### config.mk
export PLATFORM = asap7
export DESIGN_NAME = multicycle_controller
export DESIGN_NICKNAME = d
export VERILOG_FILES = /design/src/rtl/multicycle_controller.sv
export SDC_FILE = /design/constraint.sdc
export NUM_CORES = 1
export LEC_CHECK = 0
export BUFFER_PORTS_ARGS = -buffer_cell BUFx4_ASAP7_75t_R
export CAP_MARGIN = 20
export CORE_MARGIN = 1
export CORE_UTILIZATION = 40
export CORNER = BC
export DETAILED_ROUTE_END_ITERATION = 12
export GPL_TIMING_DRIVEN = 0
export PLACE_DENSITY = 0.77
export SYNTH_ARGS = -nofsm -noshare
export SYNTH_HDL_FRONTEND = slang
export SYNTH_SLANG_ARGS = --single-unit
### constraint.sdc
# times in ps, capacitances in fF
create_clock -name clk -period 150 [get_ports clk]
set_input_delay 7.5 -clock clk [delete_from_list [all_inputs] [get_ports clk]]
set_output_delay 7.5 -clock clk [all_outputs]
set_load 1 [all_outputs]
### src/rtl/multicycle_controller.sv
// Main control FSM of the multicycle RV32I core.
// Decodes the instruction held in IR and sequences the shared memory/ALU
// datapath through fetch, decode, execute, memory and writeback. Every select
// is a Moore decode of the state register. The one exception is PcEn in BRANCH,
// which also follows the live ALU Zero flag.
module multicycle_controller #(
  parameter int ALUOP_W      = 3,
  parameter bit TRAP_ILLEGAL = 1'b1
) (
  input  logic               clk,
  input  logic               rst,
  input  logic [31:0]        Inst,
  input  logic               Zero,
  output logic               PcEn,
  output logic               AdrSrc,
  output logic               MemWrite,
  output logic               IrWrite,
  output logic               RegWrite,
  output logic [2:0]         ImmSrc,
  output logic [1:0]         AluSrcA,
  output logic [1:0]         AluSrcB,
  output logic [ALUOP_W-1:0] AluOp,
  output logic [1:0]         ResultSrc,
  output logic               illegal
);

  typedef enum logic [3:0] {
    S_FETCH     = 4'd0,
    S_DECODE    = 4'd1,
    S_MEMADR    = 4'd2,
    S_MEMREAD   = 4'd3,
    S_MEMWB     = 4'd4,
    S_MEMWRITE  = 4'd5,
    S_EXEC_R    = 4'd6,
    S_EXEC_I    = 4'd7,
    S_ALUWB     = 4'd8,
    S_BRANCH    = 4'd9,
    S_JAL       = 4'd10,
    S_JALR      = 4'd11,
    S_JALR_LINK = 4'd12,
    S_LUI       = 4'd13,
    S_ILLEGAL   = 4'd14
  } state_t;

  localparam logic [6:0] OP_LW   = 7'h03;
  localparam logic [6:0] OP_SW   = 7'h23;
  localparam logic [6:0] OP_R    = 7'h33;
  localparam logic [6:0] OP_I    = 7'h13;
  localparam logic [6:0] OP_BR   = 7'h63;
  localparam logic [6:0] OP_JAL  = 7'h6F;
  localparam logic [6:0] OP_JALR = 7'h67;
  localparam logic [6:0] OP_LUI  = 7'h37;

  localparam logic [ALUOP_W-1:0] ALU_ADD = ALUOP_W'(3'd0);
  localparam logic [ALUOP_W-1:0] ALU_SUB = ALUOP_W'(3'd1);
  localparam logic [ALUOP_W-1:0] ALU_AND = ALUOP_W'(3'd2);
  localparam logic [ALUOP_W-1:0] ALU_OR  = ALUOP_W'(3'd3);
  localparam logic [ALUOP_W-1:0] ALU_XOR = ALUOP_W'(3'd4);
  localparam logic [ALUOP_W-1:0] ALU_SLT = ALUOP_W'(3'd5);
  localparam logic [ALUOP_W-1:0] ALU_SLL = ALUOP_W'(3'd6);
  localparam logic [ALUOP_W-1:0] ALU_SRL = ALUOP_W'(3'd7);

  state_t state_q, state_d;

  logic [6:0] opcode_s;
  logic [2:0] funct3_s;
  logic       f7b5_s;
  logic       unused_inst_s;
  logic       pc_en_s, mem_write_s, ir_write_s, reg_write_s;

  assign opcode_s      = Inst[6:0];
  assign funct3_s      = Inst[14:12];
  assign f7b5_s        = Inst[30];
  assign unused_inst_s = ^{Inst[31], Inst[29:15], Inst[11:7]};

  // ALU operation from funct3. The subtract variant of 000 exists only for R-type.
  function automatic logic [ALUOP_W-1:0] alu_decode(input logic [2:0] f3, input logic sub_sel);
    logic [ALUOP_W-1:0] op;
    case (f3)
      3'b000:  op = sub_sel ? ALU_SUB : ALU_ADD;
      3'b111:  op = ALU_AND;
      3'b110:  op = ALU_OR;
      3'b100:  op = ALU_XOR;
      3'b010:  op = ALU_SLT;
      3'b001:  op = ALU_SLL;
      3'b101:  op = ALU_SRL;
      default: op = ALU_ADD;
    endcase
    return op;
  endfunction

  // State register: reset aborts any instruction in flight and restarts at FETCH.
  always_ff @(posedge clk or negedge rst) begin
    if (!rst) begin
      state_q <= S_FETCH;
    end else begin
      state_q <= state_d;
    end
  end

  // Next-state sequencing. Dispatch happens in DECODE, once IR holds the new instruction.
  always_comb begin
    state_d = S_FETCH;
    case (state_q)
      S_FETCH:  state_d = S_DECODE;
      S_DECODE: begin
        case (opcode_s)
          OP_LW, OP_SW: state_d = S_MEMADR;
          OP_R:         state_d = S_EXEC_R;
          OP_I:         state_d = S_EXEC_I;
          OP_BR:        state_d = S_BRANCH;
          OP_JAL:       state_d = S_JAL;
          OP_JALR:      state_d = S_JALR;
          OP_LUI:       state_d = S_LUI;
          default: begin
            if (TRAP_ILLEGAL) begin
              state_d = S_ILLEGAL;
            end else begin
              state_d = S_FETCH;
            end
          end
        endcase
      end
      S_MEMADR: begin
        if (opcode_s == OP_LW) begin
          state_d = S_MEMREAD;
        end else begin
          state_d = S_MEMWRITE;
        end
      end
      S_MEMREAD:   state_d = S_MEMWB;
      S_MEMWB:     state_d = S_FETCH;
      S_MEMWRITE:  state_d = S_FETCH;
      S_EXEC_R:    state_d = S_ALUWB;
      S_EXEC_I:    state_d = S_ALUWB;
      S_ALUWB:     state_d = S_FETCH;
      S_BRANCH:    state_d = S_FETCH;
      S_JAL:       state_d = S_ALUWB;
      S_JALR:      state_d = S_JALR_LINK;
      S_JALR_LINK: state_d = S_ALUWB;
      S_LUI:       state_d = S_ALUWB;
      S_ILLEGAL:   state_d = S_ILLEGAL;
      default:     state_d = S_FETCH;
    endcase
  end

  // Datapath control decode. Anything a state does not mention stays 0 or add.
  always_comb begin
    pc_en_s     = 1'b0;
    mem_write_s = 1'b0;
    ir_write_s  = 1'b0;
    reg_write_s = 1'b0;
    AdrSrc      = 1'b0;
    ImmSrc      = 3'b000;
    AluSrcA     = 2'b00;
    AluSrcB     = 2'b00;
    AluOp       = ALU_ADD;
    ResultSrc   = 2'b00;
    illegal     = 1'b0;
    case (state_q)
      S_FETCH: begin
        ir_write_s = 1'b1;
        pc_en_s    = 1'b1;
        AluSrcB    = 2'b10;
        ResultSrc  = 2'b10;
      end
      S_DECODE: begin
        // The branch target, or the jal target, is precomputed into AluOutReg.
        AluSrcA = 2'b01;
        AluSrcB = 2'b01;
        if (opcode_s == OP_JAL) begin
          ImmSrc = 3'b100;
        end else begin
          ImmSrc = 3'b010;
        end
      end
      S_MEMADR: begin
        AluSrcA = 2'b10;
        AluSrcB = 2'b01;
        if (opcode_s == OP_SW) begin
          ImmSrc = 3'b001;
        end else begin
          ImmSrc = 3'b000;
        end
      end
      S_MEMREAD: begin
        AdrSrc = 1'b1;
      end
      S_MEMWB: begin
        ResultSrc   = 2'b01;
        reg_write_s = 1'b1;
      end
      S_MEMWRITE: begin
        AdrSrc      = 1'b1;
        mem_write_s = 1'b1;
      end
      S_EXEC_R: begin
        AluSrcA = 2'b10;
        AluOp   = alu_decode(funct3_s, f7b5_s);
      end
      S_EXEC_I: begin
        AluSrcA = 2'b10;
        AluSrcB = 2'b01;
        AluOp   = alu_decode(funct3_s, 1'b0);
      end
      S_ALUWB: begin
        reg_write_s = 1'b1;
      end
      S_BRANCH: begin
        // Compare rs1/rs2; the PC loads the target held in AluOutReg when taken.
        AluSrcA = 2'b10;
        case (funct3_s)
          3'b000: begin AluOp = ALU_SUB; pc_en_s = Zero;  end
          3'b001: begin AluOp = ALU_SUB; pc_en_s = ~Zero; end
          3'b100: begin AluOp = ALU_SLT; pc_en_s = ~Zero; end
          3'b101: begin AluOp = ALU_SLT; pc_en_s = Zero;  end
          default: begin AluOp = ALU_ADD; pc_en_s = 1'b0; end
        endcase
      end
      S_JAL: begin
        AluSrcA = 2'b01;
        AluSrcB = 2'b10;
        pc_en_s = 1'b1;
      end
      S_JALR: begin
        AluSrcA   = 2'b10;
        AluSrcB   = 2'b01;
        ResultSrc = 2'b10;
        pc_en_s   = 1'b1;
      end
      S_JALR_LINK: begin
        AluSrcA = 2'b01;
        AluSrcB = 2'b10;
      end
      S_LUI: begin
        AluSrcA = 2'b11;
        AluSrcB = 2'b01;
        ImmSrc  = 3'b011;
      end
      S_ILLEGAL: begin
        illegal = 1'b1;
      end
      default: begin
        illegal = 1'b0;
      end
    endcase
  end

  // While reset is held, every write enable is forced off, whatever the state.
  assign PcEn     = pc_en_s & rst;
  assign MemWrite = mem_write_s & rst;
  assign IrWrite  = ir_write_s & rst;
  assign RegWrite = reg_write_s & rst;

endmodule

==> metrics.md <==
| Metric | Value |
|---|---|
| Final Slew Violations | 0 |
| WS Path Type | register to primary output |
| Largest family of logic cells by synthesized area | simple AND/OR/NAND/NOR gates |
| Actual slew at the worst max-slew pin | 36.5 ps |
| GR Overflow Total | 0 |
| Top cells by count, synth | INVx1 (12), AND3x1 (10), AO21x1 (9) |
| Status | finished with violations |
| Arr. time, crit path | ~170 ps |
| XOR/XNOR Fraction of Synth Area | 0.102 |
| Die ar. | between 50 and 60 um2 |
| Async S/R FF share, synth | 1.00 |
| Final TNS setup | -411 ps |
| Hold Path Origin | Inst[4] |
| Share of cells above drive strength 1 | 0.581 |
| Longest Clk Path Bufs | 2 |
| Seq cells post-synth | 4 |
| Placed cell areas | 15.4 um2 |
| CP max stage delay | just over 50 ps |
| FMAX | 5590 MHz |
| Largest Register | state_q |
| CP required | 143 ps |
| Starting DRT DRC Count | 19 |
| WL M2 | 95 um |
| Final Setup Violations | 21 |
| Filler cell count | ~140 |
| Number of warnings issued by yosys | 1 |
| Worst-skew pair later-pin latency | approximately 25 ps |
| Post-synthesis adder-cell area fraction | 0 |
| Period utilization | 1.19 |
| Core ar. | 26.6 um2 |
| # DRC | 0 |
| First-pass DRT Iterations | 2 |
| R2R setup slack | -23 ps |
| Post-synthesis compound-gate area fraction | 0.249 |
| Wire length on M4 | 29 um |
| I/O pin total | 53 |
| Total routed wirelength | 299 um |
| WL/cell | 1.55 um |
| DR vias/cell | roughly 6 |
| CP Max Fanout | 4 |
| Antenna Violating Nets Remaining | 0 |
| Peak supply drop | 0.0207 V |
| Largest net degree at the start of global routing | 11 |
| Fin. Hold Viols | 0 |
| Total vias in the final route | 1155 |
| Top cells by area, synth | DFFASRHQNx1 (14%), XNOR2x2 (8.8%), AND3x1 (8.0%) |
| Biggest regs | state_q: 4 flops |
| Global-route wire length before repair | 475 um |
| Startpoint type of the worst setup path | register |
| GP Congestion | 0.478 |
| TritonCTS Buffers | 3 |
| Final instance area | 18.4 um2 |
| Starting Density | 0.412 |
| Max_slew headroom | 0.886 |
| Slowest CP cell | DFFASRHQNx1 |
| Vias in the first global route | 1092 |
| Setup repair after global routing missed its margin | true |
| Synth Flop Type | DFFASRHQNx1 |
| Detail Route M3 WL | 167 um |
| Clock-pin slew on the worst setup and hold paths | slightly below 7 ps |
| Crit path time final | 179 ps |
| MaxCap Viol Count | 0 |
| Clock sinks | 4 |
| Number of flip-flops in the largest register | 4 |
| Top-count cell post-synth | INVx1 |
| Power Density | 51100 nW/um2 |
| Post-synthesis sequential area ratio | 0.138 |
| Hold Crit Class | input port to register |
| Yosys top cell area share | 0.138 |
| Layout Skew | 0.819 ps |
| # diodes | 0 |
| Die Ht | 7.24 um |
| Endpoint class of the critical path | primary output |
| Final nets | around 190 |
| Failing checks | negative setup slack |
| Layout overhead on the synthesized area | 67.7% |
| Worst setup path start | state_q[3]$_DFF_PN0_ |
| Cells after synthesis | 101 |
| Port bufs | 31 |
| Area leader, netlist | DFFASRHQNx1 |
| H-tree depth | 1 |
| CTS tree | done |
| Simple-Gate Fraction of Synth Area | 0.402 |
| Crit-path cells | BUFx6f -> XNOR2x2 -> XNOR2x2 -> OAI21x1 -> BUFx4f |
| Syn avg cell area | between 0.1 and 0.15 um2 |
| DR top layer | M5 |
| Worst path most repeated cell | XNOR2x2 |
| P_leak | 13.1 nW |
| Rows | 19 |
| Root buffer cell | BUFx2 |
| Die Wd | 7.24 um |
| Synth cell types | 32 |
| Final worst slack | -28.9 ps |
| Cell area after synthesis | 11.0 um2 |
| GRT Total Usage | 0.0694 |
| Reg2reg start | state_q[3]$_DFF_PN0_ |
| Detail Placement HPWL | between 200 and 250 um |
layout make-up:
| type | instances | area [um2] | area share |
|---|---|---|---|
| sequential | 4 | 1.52 | 0.0825 |
| timing repair buffer | 48 | 5.29 | 0.288 |
| buffer | 5 | 0.729 | 0.0397 |
| tie | 4 | 0.175 | 0.00952 |
| tap | 38 | 1.11 | 0.0603 |
| inverter | 14 | 0.685 | 0.0373 |
| clock buffer | 3 | 0.219 | 0.0119 |
| multi-input combinational | 77 | 8.66 | 0.471 |
stage by stage:
stage | power (W) | setup slack, ps | util | instances | hold WS, ps
after global placement | 0.000687 | -13.7 | 0.579 | 173 | 11.8
after global routing | 0.000972 | -33.8 | 0.691 | 193 | 8.01
after detailed placement | 0.000692 | -15.5 | 0.579 | 173 | 11.5
after floorplan | 0.000512 | -3.57 | - | 104 | -9.40
after CTS | 0.000872 | -29.5 | 0.655 | 190 | 9.22
final | 0.000940 | -28.9 | 0.691 | 193 | 9.44
per-layer routing:
layer / GRT usage / up-vias
M1: - / 471
M2: 0.134 / 604
M3: 0.158 / 68
M4: 0.0244 / 12
M5: 0.0183 / 0
M6: 0 / 0
M7: 0 / -
power by group:
part	switching, W	internal [W]
clock network	0.0000145	0.0000263
registers	0.0000206	0.0000653
logic	0.000326	0.000488
total	0.000361	0.000580
cell usage in the layout, fill, tap and decap left out, types with 2 or more instances in the layout:
cell type	Yosys	layout
BUFx4	0	17
BUFx4f	1	12
BUFx6f	1	11
INVx1	12	10
AND3x1	10	10
BUFx3	1	10
AO21x1	9	9
XNOR2x2	6	6
AND2x2	8	6
OA211x2	5	5
OR4x1	5	5
BUFx2	2	5
NOR2x1	5	4
AND4x1	4	4
DFFASRHQNx1	4	4
TIEHIx1	1	4
INVx2	1	3
OAI21x1	3	3
OR3x1	3	3
NAND2x2	1	2
AND2x4	0	2
AO221x1	2	2
AND4x2	2	2
AO32x1	2	2
OA21x2	2	2
kinds of logic (layout without fill, tap and decap cells):
kind of cell | Yosys count | count (layout)
buf+inv | 19 | 70
flops | 4 | 4
other cells | 1 | 4
xor+xnor | 7 | 7
compound gates | 25 | 25
simple gates | 45 | 45
worst max-delay path: cells and delay by family, from the launching register on:
kind	cells	cell delay, ps
buf+inv	2	34
flops	1	52
xor+xnor	2	51
compound gates	1	9
worst paths after layout:
kind / end / cells after the start
setup reg to reg: state_q[1]$_DFF_PN0_ / 6
hold / removal: state_q[1]$_DFF_PN0_ / 3
max in group asynchronous: state_q[1]$_DFF_PN0_ / 3
setup / recovery: AluSrcB[0] / 5
min in group asynchronous: state_q[3]$_DFF_PN0_ / 3
hold reg to reg: state_q[3]$_DFF_PN0_ / 3
timing repair:
item / in CTS / in global routing
pin swaps: 14 / 9
hold buffers: 2 / 0
endpoints found under the setup margin: 20 / 21
gates resized for setup: 16 / 22
hold endpoints to repair: 4 / 0
setup buffers: 11 / 3
cloned: 1 / 0
No activity file was read; power rests on OpenSTA's default activity.
